==> config.mk <==
export PLATFORM = ihp-sg13g2
export DESIGN_NAME = ccw_sequencer
export DESIGN_NICKNAME = d
export VERILOG_FILES = /design/src/rtl/ccw_sequencer_pkg.sv /design/src/rtl/ccw_sequencer.sv
export SDC_FILE = /design/constraint.sdc
export NUM_CORES = 1
export LEC_CHECK = 0
export BUFFER_PORTS_ARGS = -buffer_cell sg13g2_buf_2
export CORE_MARGIN = 22
export CORE_UTILIZATION = 54
export DETAILED_ROUTE_END_ITERATION = 10
export PLACE_DENSITY = 0.78
export SKIP_LAST_GASP = 1
export SYNTH_ARGS = -nofsm -noshare
export SYNTH_HDL_FRONTEND = slang
export SYNTH_SLANG_ARGS = --single-unit
==> constraint.sdc <==
create_clock -name clk -period 1.9 [get_ports clk]
set_clock_uncertainty 0.1 [all_clocks]
set_input_delay 0.19 -clock clk [delete_from_list [all_inputs] [get_ports clk]]
set_output_delay 0.19 -clock clk [all_outputs]
set_load 0.01 [all_outputs]
==> src/rtl/ccw_sequencer_pkg.sv <==
// Shared definitions for the channel command word sequencer: state encoding,
// CCW field layout and status bit positions.
package ccw_sequencer_pkg;

    typedef enum logic [2:0] {
        S_IDLE,
        S_FETCH,
        S_FETCH_WAIT,
        S_START,
        S_WAIT_ACTIVE,
        S_WAIT_END,
        S_DONE
    } state_t;

    // CCW word layout: [31:24] command, [23:16] flags, [15:8] count, [7:0] reserved
    localparam int CMD_LSB   = 24;
    localparam int FLAGS_LSB = 16;
    localparam int COUNT_LSB = 8;

    localparam int CC_BIT = 7;  // flags: command chain
    localparam int DE_BIT = 5;  // status: device end

    localparam logic [7:0] ERR_MASK_DEFAULT   = 8'h03;
    localparam logic [7:0] LAST_PTR           = 8'hFF;
    localparam int         ACTIVE_WAIT_CYCLES = 4;

    function automatic logic [7:0] ccw_field(input logic [31:0] word, input int lsb);
        return word[lsb +: 8];
    endfunction

endpackage

==> src/rtl/ccw_sequencer.sv <==
// Walks a chain of channel command words from memory, starts each on the
// channel, and reports the final status, residual count and CCW address.
module ccw_sequencer
    import ccw_sequencer_pkg::*;
#(
    parameter int unsigned TIMEOUT_CYCLES = 65535,
    parameter logic [7:0]  ERR_MASK       = ERR_MASK_DEFAULT
) (
    input  logic        clk,
    input  logic        reset,
    input  logic        go,
    input  logic [7:0]  ccw_base,
    input  logic [7:0]  dev_address,
    output logic        mem_rd,
    output logic [7:0]  mem_addr,
    input  logic [31:0] mem_rdata,
    output logic [7:0]  ch_address,
    output logic [7:0]  ch_command,
    output logic [7:0]  ch_count,
    output logic        ch_start_strobe,
    input  logic        ch_active,
    input  logic [7:0]  ch_status,
    input  logic        ch_status_strobe,
    input  logic [7:0]  ch_res_count,
    output logic        busy,
    output logic        done,
    output logic [7:0]  done_status,
    output logic [7:0]  done_count,
    output logic [7:0]  done_ccw,
    output logic        error
);

    localparam logic [15:0] TIMEOUT_LAST = 16'(TIMEOUT_CYCLES - 1);
    localparam logic [1:0]  ACTIVE_LAST  = 2'(ACTIVE_WAIT_CYCLES - 1);

    state_t      state_q, state_d;
    logic [7:0]  ptr_q, ptr_d;
    logic        cc_q, cc_d;
    logic [7:0]  status_q, status_d;
    logic        err_q, err_d;
    logic [7:0]  res_q, res_d;
    logic [15:0] timer_q, timer_d;
    logic [1:0]  wa_q, wa_d;

    logic        mem_rd_d, strobe_d, busy_d, done_d, error_d;
    logic [7:0]  mem_addr_d, ch_address_d, ch_command_d, ch_count_d;
    logic [7:0]  done_status_d, done_count_d, done_ccw_d;

    logic [7:0]  eff_status;
    logic        eff_err;
    logic        unused_rsvd;

    assign unused_rsvd = ^{mem_rdata[7:0], mem_rdata[FLAGS_LSB +: 7]};

    always_comb begin
        // A status strobe in the same cycle as the active fall must steer the decision.
        eff_status = ch_status_strobe ? ch_status : status_q;
        eff_err    = err_q | (ch_status_strobe & (|(ch_status & ERR_MASK)));

        state_d       = state_q;
        ptr_d         = ptr_q;
        cc_d          = cc_q;
        status_d      = status_q;
        err_d         = err_q;
        res_d         = res_q;
        timer_d       = '0;
        wa_d          = '0;
        mem_addr_d    = mem_addr;
        ch_address_d  = ch_address;
        ch_command_d  = ch_command;
        ch_count_d    = ch_count;
        strobe_d      = 1'b0;
        done_d        = 1'b0;
        done_status_d = done_status;
        done_count_d  = done_count;
        done_ccw_d    = done_ccw;
        error_d       = error;

        unique case (state_q)
            S_IDLE: begin
                if (go) begin
                    ptr_d    = ccw_base;
                    err_d    = 1'b0;
                    status_d = '0;
                    res_d    = '0;
                    error_d  = 1'b0;
                    state_d  = S_FETCH;
                end
            end
            S_FETCH: state_d = S_FETCH_WAIT;
            S_FETCH_WAIT: begin
                ch_command_d = ccw_field(mem_rdata, CMD_LSB);
                ch_count_d   = ccw_field(mem_rdata, COUNT_LSB);
                cc_d         = mem_rdata[FLAGS_LSB + CC_BIT];
                ch_address_d = dev_address;
                strobe_d     = ~ch_active;
                state_d      = S_START;
            end
            S_START: begin
                // Hold off the start until the channel is idle.
                if (ch_start_strobe) state_d = S_WAIT_ACTIVE;
                else                 strobe_d = ~ch_active;
            end
            S_WAIT_ACTIVE: begin
                if (ch_active) begin
                    state_d = S_WAIT_END;
                end else if (wa_q == ACTIVE_LAST) begin
                    err_d   = 1'b1;
                    state_d = S_DONE;
                end else begin
                    wa_d = wa_q + 2'd1;
                end
            end
            S_WAIT_END: begin
                if (ch_status_strobe) status_d = ch_status;
                err_d = eff_err;
                if (!ch_active) begin
                    res_d = ch_res_count;
                    if (eff_status[DE_BIT]) begin
                        if (cc_q && !eff_err) begin
                            if (ptr_q != LAST_PTR) begin
                                ptr_d   = ptr_q + 8'd1;
                                state_d = S_FETCH;
                            end else begin
                                err_d   = 1'b1;
                                state_d = S_DONE;
                            end
                        end else begin
                            state_d = S_DONE;
                        end
                    end else begin
                        // Only a command-zero program with clean status ends quietly.
                        if (!(ch_command == 8'h00 && eff_status == 8'h00)) err_d = 1'b1;
                        state_d = S_DONE;
                    end
                end else if (timer_q == TIMEOUT_LAST) begin
                    err_d   = 1'b1;
                    state_d = S_DONE;
                end else begin
                    timer_d = timer_q + 16'd1;
                end
            end
            S_DONE:  state_d = S_IDLE;
            default: state_d = S_IDLE;
        endcase

        mem_rd_d = (state_d == S_FETCH);
        if (state_d == S_FETCH) mem_addr_d = ptr_d;
        busy_d = !(state_d inside {S_IDLE, S_DONE});
        if (state_d == S_DONE) begin
            done_d        = 1'b1;
            done_status_d = status_d;
            done_count_d  = res_d;
            done_ccw_d    = ptr_d;
            error_d       = err_d;
        end
    end

    always_ff @(posedge clk) begin
        if (reset) begin
            state_q         <= S_IDLE;
            ptr_q           <= '0;
            cc_q            <= 1'b0;
            status_q        <= '0;
            err_q           <= 1'b0;
            res_q           <= '0;
            timer_q         <= '0;
            wa_q            <= '0;
            mem_rd          <= 1'b0;
            mem_addr        <= '0;
            ch_address      <= '0;
            ch_command      <= '0;
            ch_count        <= '0;
            ch_start_strobe <= 1'b0;
            busy            <= 1'b0;
            done            <= 1'b0;
            done_status     <= '0;
            done_count      <= '0;
            done_ccw        <= '0;
            error           <= 1'b0;
        end else begin
            state_q         <= state_d;
            ptr_q           <= ptr_d;
            cc_q            <= cc_d;
            status_q        <= status_d;
            err_q           <= err_d;
            res_q           <= res_d;
            timer_q         <= timer_d;
            wa_q            <= wa_d;
            mem_rd          <= mem_rd_d;
            mem_addr        <= mem_addr_d;
            ch_address      <= ch_address_d;
            ch_command      <= ch_command_d;
            ch_count        <= ch_count_d;
            ch_start_strobe <= strobe_d;
            busy            <= busy_d;
            done            <= done_d;
            done_status     <= done_status_d;
            done_count      <= done_count_d;
            done_ccw        <= done_ccw_d;
            error           <= error_d;
        end
    end

endmodule
==> results of run 1 <==
-- worst register-to-register path, delay by kind of cell, from the launching register on --
kind | cells | stage delay, ns
buffers and inverters | 1 | 0.12
flip-flops | 1 | 0.23
AO/OA/AOI/OAI | 1 | 0.13
multiplexers | 1 | 0.14
AND/OR/NAND/NOR | 4 | 0.79
-- layout make-up --
type                            count  area [um2]
Tie cell                          108         784
Clock buffer                       17         392
Sequential cell                   108        5290
Multi-Input combinational cell    357        3430
Inverter                           37         201
Fill cell                         761        4810
Clock inverter                      4        21.8
Timing Repair Buffer              188        1970
-- cell usage after synthesis (all sizes together), types with 13 or more instances --
| library cell | n | area, um2 |
|---|---|---|
| dfrbpq | 108 | 5290 |
| inv | 37 | 201 |
| nor3 | 13 | 140 |
| a21oi | 46 | 434 |
| and2 | 14 | 129 |
| a22oi | 27 | 293 |
| buf | 38 | 457 |
| o21ai | 18 | 163 |
| nor2 | 59 | 435 |
| nand2 | 76 | 555 |
| a221oi | 16 | 232 |
| nand4 | 13 | 142 |
-- metal layers --
metal	share of wire, %	global-route usage (%)	vias to the layer above
Metal5	0.055	0	-
Metal2	58	24.7	2039
Metal1	-	-	2374
Metal3	37	11.7	174
Metal4	5.2	0.427	2
-- metrics by stage --
stage          hold WS [ns]  util (%)  cells  area [um2]  total power, mW
2_1_floorplan         0.155         -    648       10200             3.41
3_3_place_gp          0.172      65.0    756       11000             3.53
3_5_place_dp          0.187      65.0    756       11000             3.54
4_1_cts             0.00360      71.5    819       12100             4.77
5_1_grt              0.0112      71.5    819       12100             4.89
6_report             0.0264      71.5    819       12100             4.75
-- placed cells by master, fill, tap and decap left out, types with 11 or more instances in the layout --
| cell type | Yosys | routed |
|---|---|---|
| tiehi | 1 | 108 |
| a22oi_1 | 27 | 27 |
| and2_1 | 13 | 13 |
| nand3_1 | 12 | 12 |
| nor2_1 | 57 | 57 |
| nor2b_1 | 11 | 11 |
| nand4_1 | 13 | 13 |
| nand2_1 | 75 | 75 |
| inv_1 | 37 | 41 |
| dlygate4sd3_1 | 0 | 42 |
| a21oi_1 | 43 | 43 |
| a221oi_1 | 16 | 16 |
| o21ai_1 | 18 | 18 |
| buf_1 | 15 | 31 |
| buf_8 | 6 | 17 |
| dfrbpq_1 | 108 | 108 |
| buf_2 | 13 | 114 |
-- timing repair --
action	in CTS	in global routing
hold buffers	42	0
endpoints found under the setup margin	0	0
resized for setup	0	0
hold endpoints to repair	46	0
-- state kept, by name, summed over array words and instances, names as in the netlist --
name / count
done_ccw: 8
ptr_q: 8
busy: 1
mem_rd: 1
state_q: 3
timer_q: 16
done: 1
error: 1
done_count: 8
done_status: 8
err_q: 1
mem_addr: 8
ch_count: 8
wa_q: 2
ch_address: 8
cc_q: 1
status_q: 8
ch_start_strobe: 1
ch_command: 8
res_q: 8
-- report_power, final --
group | switching [mW] | internal [mW]
registers | 0.0347 | 3.16
logic | 0.210 | 0.165
clock network | 0.533 | 0.642
total | 0.778 | 3.97
-- final timing paths --
path / from / to / slack (ns) / depth (start not counted)
setup / recovery: ch_status[0] / done_ccw[1] / 0.17 / 9
hold reg to reg: wa_q[0] / wa_q[0] / 0.19 / 1
setup reg to reg: timer_q[2] / done_ccw[1] / 0.28 / 7
hold / removal: ccw_base[0] / mem_addr[0] / 0.03 / 5
-- logic make-up after synthesis --
kind of cell / count (synthesis) / synth area share (%)
xor gates and xnor gates: 14 / 2.16
muxes: 7 / 1.37
other: 1 / 0.0773
and+or+nand+nor: 228 / 20.9
buffers and inverters: 75 / 7.02
AOI/OAI and AO/OA: 108 / 12.1
DFF: 108 / 56.4
==> results_dict.tcl, run 1 <==
set metrics [dict create \
    syn-cell-area_um2 9390 \
    grt.overflow.total 0 \
    gp_congestion 0.519 \
    route.vias.total 4589 \
    cts-root-buf "buf_4" \
    path_max_fanout 8 \
    numPortBuffers 114 \
    tap_cells 0 \
    cp.arrival_ns 1.85 \
    start_util_pct 55.5 \
    cpMaxStageDelayCell "dlygate4sd3_1" \
    finalHoldViolCount 0 \
    synth_ff_type "dfrbpq_1" \
    wl_metal4_mm 1.03 \
    fanout_violations 1 \
    leakagePower_nw 375 \
    fp.dieW_um 176 \
    tightest_slew_ns 0.624 \
    path_cells "dlygate4sd3_1 > buf_2 > o21ai_1 > nand4_1 > nor2_2 > or3_2 > nor2b_2 > buf_8 > mux2_1" \
    grt_pass1_vias 4585 \
    place_hpwl_mm 15.3 \
    fin_ws_ns 0.169 \
    grtUsageTotal_pct 8.79 \
    relSlewSlack_pct 75.1 \
    clk_latency_ns 0.34 \
    drt_iter0_drc 310 \
    fmax_ghz 0.578 \
    drv_slew 0 \
    outcome "finished with violations" \
    grt_pass1_wl_mm 30.8 \
    ys_ff_latch 108 \
    antenna_found_initial 0 \
    syn_inst 541 \
    worstSetupStartpointType "primary input" \
    fp.dieH_um 176 \
    hp-class "in -> reg" \
    cts_tree "done" \
    cts_max_level 4 \
    ir_drop_v 0.0109 \
    drc_errors 0 \
    clockBufferDepth 2 \
    vias_per_cell 5.60 \
    crit_path_end_kind "register" \
    setup_viol 0 \
    power_density_nw_per_um2 393 \
    rsz0062_at_grt "no" \
    dieArea_um2 30900 \
    cts_setup_buffers 0 \
    critPathKind "in -> reg" \
    cts_sinks 108 \
    maxCapViolCount 0 \
    path_buf_inv 3 \
    clk_pin_slew_ns 0.04 \
    violations "fanout limit" \
    seq_area_frac_synth_pct 56.4 \
    wl_metal3_mm 7.39 \
    ios 130 \
    drt.antenna.violating_nets 0 \
    post_drt_wl_per_cell_um 24.3 \
    cts_buffers 17 \
    wirelength_metal2_mm 11.4 \
    min_period_ns 1.73 \
    drt_pre_antenna_iters 4 \
    crit_required_ns 2.02 \
    syn_area_per_cell_um2 17.4 \
    cpLargestDelayFamily "simple AND/OR/NAND/NOR gates" \
    fp-row-count 34 \
    syn2layout_area_growth_pct 28.8 \
    fin_crit_sh_pct 91.1 \
    post-place-ws_ns 0.197 \
    n_antenna_cell 0 \
    synth.distinct_cells 41 \
    nNetsFinal 886 \
    layout-drive-gt1-share_pct 17.9 \
    max_stage_delay_ns 0.36 \
    core-area_um2 16900 \
    grt_max_degree 17 \
    wirelength_mm 19.9 \
    fin_tns_setup_ns 0 \
    synth_warnings 1 \
]
Power figures use the tool's default switching activity.
==> run 2: changes to the inputs <==
Settings changed: BUFFER_PORTS_ARGS -buffer_cell sg13g2_buf_2 to -buffer_cell sg13g2_buf_4, SETUP_SLACK_MARGIN set to 0.1.
Clock period 1.9 ns to 1.8 ns, I/O delays scaled along.
==> results_dict.tcl, run 2 (synthesis results as in run 1) <==
set metrics [dict create \
    vias_per_cell 5.48 \
    combPwrFrac_pct 9.2 \
    maxCapViolCount 0 \
    relSlewSlack_pct 85.4 \
    tightest_slew_ns 0.366 \
    worstSetupStartpointType "primary input" \
    final_util_pct 76.3 \
    cpLargestDelayFamily "buffers and inverters" \
    clk_latency_ns 0.34 \
    wirelength_mm 20.6 \
    crit_path_end_kind "register" \
    fp.dieH_um 176 \
    outcome "finished with violations" \
    antenna_found_initial 0 \
    power_mw 5.09 \
    grt_pass1_wl_mm 31.5 \
    n_antenna_cell 0 \
    reg2reg_depth 8 \
    nNetsFinal 904 \
    final_common_cell "buf_4" \
    route.vias.total 4588 \
    path_buf_inv 4 \
    max_stage_delay_ns 0.36 \
    p_int_mw 4.25 \
    tap_cells 0 \
    hp-class "in -> reg" \
    ir_drop_v 0.00673 \
    crit_required_ns 1.92 \
    fp-row-count 34 \
    numPortBuffers 114 \
    largest_reg_flops 16 \
    fp.dieW_um 176 \
    cts_max_level 4 \
    dpl_cell_area_um2 11600 \
    top_register "timer_q" \
    setup_viol 0 \
    cts_buffers 17 \
    fin_crit_sh_pct 89.8 \
    start_util_pct 55.5 \
    drt_pre_antenna_iters 4 \
    core-area_um2 16900 \
    hold_slack_ns 0.0659 \
    grt.overflow.total 0 \
    grtUsageTotal_pct 9.02 \
    leakagePower_nw 350 \
    post_drt_wl_per_cell_um 24.6 \
    violations "fanout limit" \
    drt.antenna.violating_nets 0 \
    power_density_nw_per_um2 395 \
    r2r-start "timer_q[3]" \
    min_path_cells 5 \
    path_cells "dlygate4sd3_1 > buf_4 > inv_1 > nand4_1 > nor2_2 > or3_2 > nor2b_2 > buf_8 > mux2_1" \
    r2r_end "done_count[4]" \
    fmax_ghz 0.618 \
    cts_tree "done" \
    finalHoldViolCount 0 \
    min_period_ns 1.62 \
    fanout_violations 1 \
    dieArea_um2 30900 \
    cpMaxStageDelayCell "dlygate4sd3_1" \
    cp.arrival_ns 1.74 \
    cts_sinks 108 \
    grt_max_degree 17 \
    hold_end "mem_addr[3]" \
    ios 130 \
    final_cell_mix "buf_4, dfrbpq_1, tiehi" \
    grt_pass1_vias 4684 \
    stdcell_area_um2 12900 \
    fin_tns_setup_ns 0 \
    syn2layout_area_growth_pct 37.3 \
    gp_congestion 0.522 \
    cts-root-buf "buf_4" \
    place_hpwl_mm 15.3 \
    clk_pin_slew_ns 0.04 \
    p_switching_uw 841 \
    r2r_setup_slack_ns 0.19 \
    drc_errors 0 \
    p_clk_share_pct 24.6 \
    critPathKind "in -> reg" \
    rsz0062_at_grt "no" \
    p_sw_share_pct 16.5 \
    layout-drive-gt1-share_pct 18.4 \
    drt_iter0_drc 263 \
    min_from "ccw_base[3]" \
    seqPwrFrac_pct 66.3 \
    path_max_fanout 8 \
    drv_slew 0 \
    clockBufferDepth 2 \
]
-- run 2: changes by cell type in the layout (fill, tap and decap cells not counted), moves of 2 or more --
cell | previous run | this run
buf_4 | 1 | 116
dlygate4sd3_1 | 42 | 44
buf_2 | 114 | 2
buf_1 | 31 | 43
-- run 2: timing repair --
| action | CTS | global route |
|---|---|---|
| gates resized for setup | 0 | 4 |
| setup buffers | 0 | 11 |
| endpoints found under the setup margin | 0 | 23 |
| hold endpoints to repair | 51 | 0 |
| hold buffers | 44 | 0 |
-- run 2: routing by layer --
| metal | track usage [%] | wire [um] | share of wire (%) | vias to the layer above |
|---|---|---|---|---|
| Metal1 | - | - | - | 2407 |
| Metal2 | 25.1 | 12100 | 59 | 2064 |
| Metal3 | 12.4 | 7760 | 38 | 117 |
| Metal4 | 0.0883 | 741 | 3.6 | 0 |
| Metal5 | 0 | 0 | 0 | - |
-- run 2: power by group through the flow --
stage / Clock (mW) / Combinational [mW] / Sequential [mW]
finish: 1.25 / 0.466 / 3.37
global route: 1.35 / 0.509 / 3.38
CTS: 1.27 / 0.444 / 3.37
detailed placement: 0 / 0.381 / 3.41
global placement: 0 / 0.374 / 3.41
floorplan: 0 / 0.196 / 3.41
-- run 2: cell type report --
type | count | area, um2
Clock buffer | 17 | 392
Multi-Input combinational cell | 357 | 3440
Clock inverter | 4 | 21.8
Sequential cell | 108 | 5290
Inverter | 37 | 201
Tie cell | 108 | 784
Timing Repair Buffer | 206 | 2770
Fill cell | 694 | 4010
-- run 2: worst max path at each step --
| stage | cells past startpoint | start | end | slack, ns |
|---|---|---|---|---|
| 3_5_place_dp | 8 | ch_status[1] | done_ccw[4] | 0.08 |
| 6_report | 9 | ch_active | done_ccw[1] | 0.18 |
| 2_1_floorplan | 11 | ptr_q[1] | done_count[0] | 0.37 |
| 3_3_place_gp | 8 | ch_status[1] | done_ccw[1] | 0.14 |
| 5_1_grt | 8 | timer_q[2] | done_count[4] | 0.08 |
| 4_1_cts | 9 | ch_active | done_ccw[4] | 0.12 |
-- run 2: metrics by stage --
stage	worst slack, ns	std cells
2_1_floorplan	0.372	648
3_3_place_gp	0.137	761
3_5_place_dp	0.0847	761
4_1_cts	0.123	826
5_1_grt	0.0836	837
6_report	0.183	837
-- run 2: worst reg2reg max path, stage delays in order (launching register included) --
cell and delay [ns]:
dfrbpq_1 0.23, nand4_1 0.17, nor4_2 0.18, a21oi_2 0.13, or3_2 0.25, nor2b_2 0.15
buf_1 0.10, buf_1 0.07, a22oi_1 0.09
==> run 3: changes to the inputs <==
Settings changed: CORE_ASPECT_RATIO set to 0.7.
==> results_dict.tcl, run 3 (synthesis results as in run 1) <==
set metrics [dict create \
    p_clk_share_pct 34.5 \
    final_common_cell "buf_4" \
    seqPwrFrac_pct 57.8 \
    tap_cells 0 \
    final_cells 832 \
    place_hpwl_mm 15.3 \
    relSlewSlack_pct 86.1 \
    drv_slew 0 \
    grt.overflow.total 0 \
    critPathKind "reg -> reg" \
    start_util_pct 54.4 \
    worstSetupStartpointType "register" \
    combPwrFrac_pct 7.7 \
    ios 130 \
    hold_end "res_q[7]" \
    crit_required_ns 1.85 \
    clk_latency_ns 0.30 \
    wirelength_mm 20.6 \
    n_antenna_cell 0 \
    violations "fanout limit" \
    dp.cells 761 \
    r2r_setup_slack_ns 0.19 \
    grt_pass1_vias 4655 \
    cts_sinks 108 \
    clk_pin_slew_ns 0.03 \
    r2r_end "done_status[5]" \
    fin_tns_setup_ns 0 \
    grt_max_degree 17 \
    crit_path_end_kind "register" \
    gp_congestion 0.520 \
    fp.dieW_um 202 \
    cts-root-buf "buf_8" \
    drt_pre_antenna_iters 4 \
    setup_viol 0 \
    hold_slack_ns 0.0272 \
    maxCapViolCount 0 \
    p_switching_uw 946 \
    seq_area_um2 5290 \
    r2r-start "timer_q[4]" \
    multi_input_area_um2 3440 \
    dieArea_um2 31100 \
    vias_per_cell 5.60 \
    outcome "finished with violations" \
    grt_pass1_wl_mm 31.7 \
    fp.dieH_um 154 \
    power_mw 5.85 \
    power_density_nw_per_um2 446 \
    post_drt_wl_per_cell_um 24.8 \
    top_register "timer_q" \
    nFillCells 718 \
    route.vias.total 4660 \
    wl_metal4_um 725 \
    fin_crit_sh_pct 89.2 \
    wl_metal3_mm 8.16 \
    drc_errors 0 \
    p_sw_share_pct 16.2 \
    grtUsageTotal_pct 8.89 \
    cts_max_level 4 \
    finalHoldViolCount 0 \
    ir_drop_v 0.00672 \
    clockBufferDepth 2 \
    cp.arrival_ns 1.66 \
    reg2reg_depth 8 \
    antenna_found_initial 0 \
    fanout_violations 1 \
    syn2layout_area_growth_pct 39.8 \
    hp-class "in -> reg" \
    tightest_slew_ns 0.350 \
    wirelength_metal2_mm 11.7 \
    min_from "ch_res_count[7]" \
    drt_iter0_drc 225 \
    path_max_fanout 7 \
    final_cell_mix "buf_4, tiehi, dfrbpq_1" \
    cts_tree "done" \
    maxUsedRoutingLayer "Metal5" \
    min_period_ns 1.61 \
    leakagePower_nw 361 \
    largest_reg_flops 16 \
    numPortBuffers 114 \
    drt.antenna.violating_nets 0 \
    nNetsFinal 899 \
    p_int_mw 4.90 \
    core-area_um2 17300 \
    cts_buffers 17 \
    layout-drive-gt1-share_pct 19.6 \
    rsz0062_at_grt "yes" \
    fmax_ghz 0.623 \
    fp-row-count 29 \
    min_path_cells 3 \
]
run 3: cell types whose count changed in the layout (fill, tap and decap cells not counted), sizes merged:
cell | before | now
buf | 179 | 187
dlygate4sd3 | 44 | 31
run 3: timing repair:
item                                   4_1_cts  5_1_grt
pin swaps                                    1        3
endpoints found under the hold margin       31        0
resized for setup                            0        8
setup buffers                                4       15
setup endpoints to repair                    6       28
hold buffers                                31        0
run 3: layer usage:
metal | vias to the layer above | global-route usage, %
Metal2 | 2092 | 24.3
Metal4 | 8 | 0
Metal5 | - | 0
Metal3 | 151 | 12.8
Metal1 | 2409 | -
run 3: critical path, stage by stage (launching register included):
cell      delay, ns
dfrbpq_1       0.21
nand4_1        0.12
buf_2          0.11
nor4_2         0.16
a21oi_2        0.12
or3_2          0.24
buf_2          0.12
buf_2          0.12
a221oi_1       0.15
run 3: power groups by stage:
stage | clock network [mW] | registers (mW) | logic, mW
after floorplan | 0 | 3.41 | 0.196
after global placement | 0 | 3.41 | 0.384
after detailed placement | 0 | 3.41 | 0.392
after CTS | 2.03 | 3.38 | 0.438
after global routing | 2.12 | 3.38 | 0.496
final | 2.02 | 3.38 | 0.453
run 3: layout make-up:
cell class	count	area share (%)
Sequential cell	108	40.3
Multi-Input combinational cell	357	26.2
Timing Repair Buffer	201	20.1
Tie cell	108	5.97
Clock buffer	17	5.71
Inverter	37	1.53
Clock inverter	4	0.166
run 3: worst max path at each step:
stage	depth (start not counted)	slack, ns	start	end
4_1_cts	8	0.11	timer_q[2]	done_status[5]
3_3_place_gp	8	0.14	ch_status[1]	done_count[1]
2_1_floorplan	11	0.37	ptr_q[1]	done_count[0]
3_5_place_dp	8	0.1	ch_status[1]	done_count[2]
6_report	8	0.19	timer_q[4]	done_status[5]
5_1_grt	8	0.09	timer_q[4]	done_status[5]
run 3: through the flow:
stage | worst slack (ns) | utilization [%] | instance area, um2
final | 0.195 | 76.1 | 13100
after global routing | 0.0881 | 76.1 | 13100
after CTS | 0.110 | 75.2 | 13000
after detailed placement | 0.0976 | 67.6 | 11700
after global placement | 0.141 | 67.6 | 11700
after floorplan | 0.372 | - | 10200
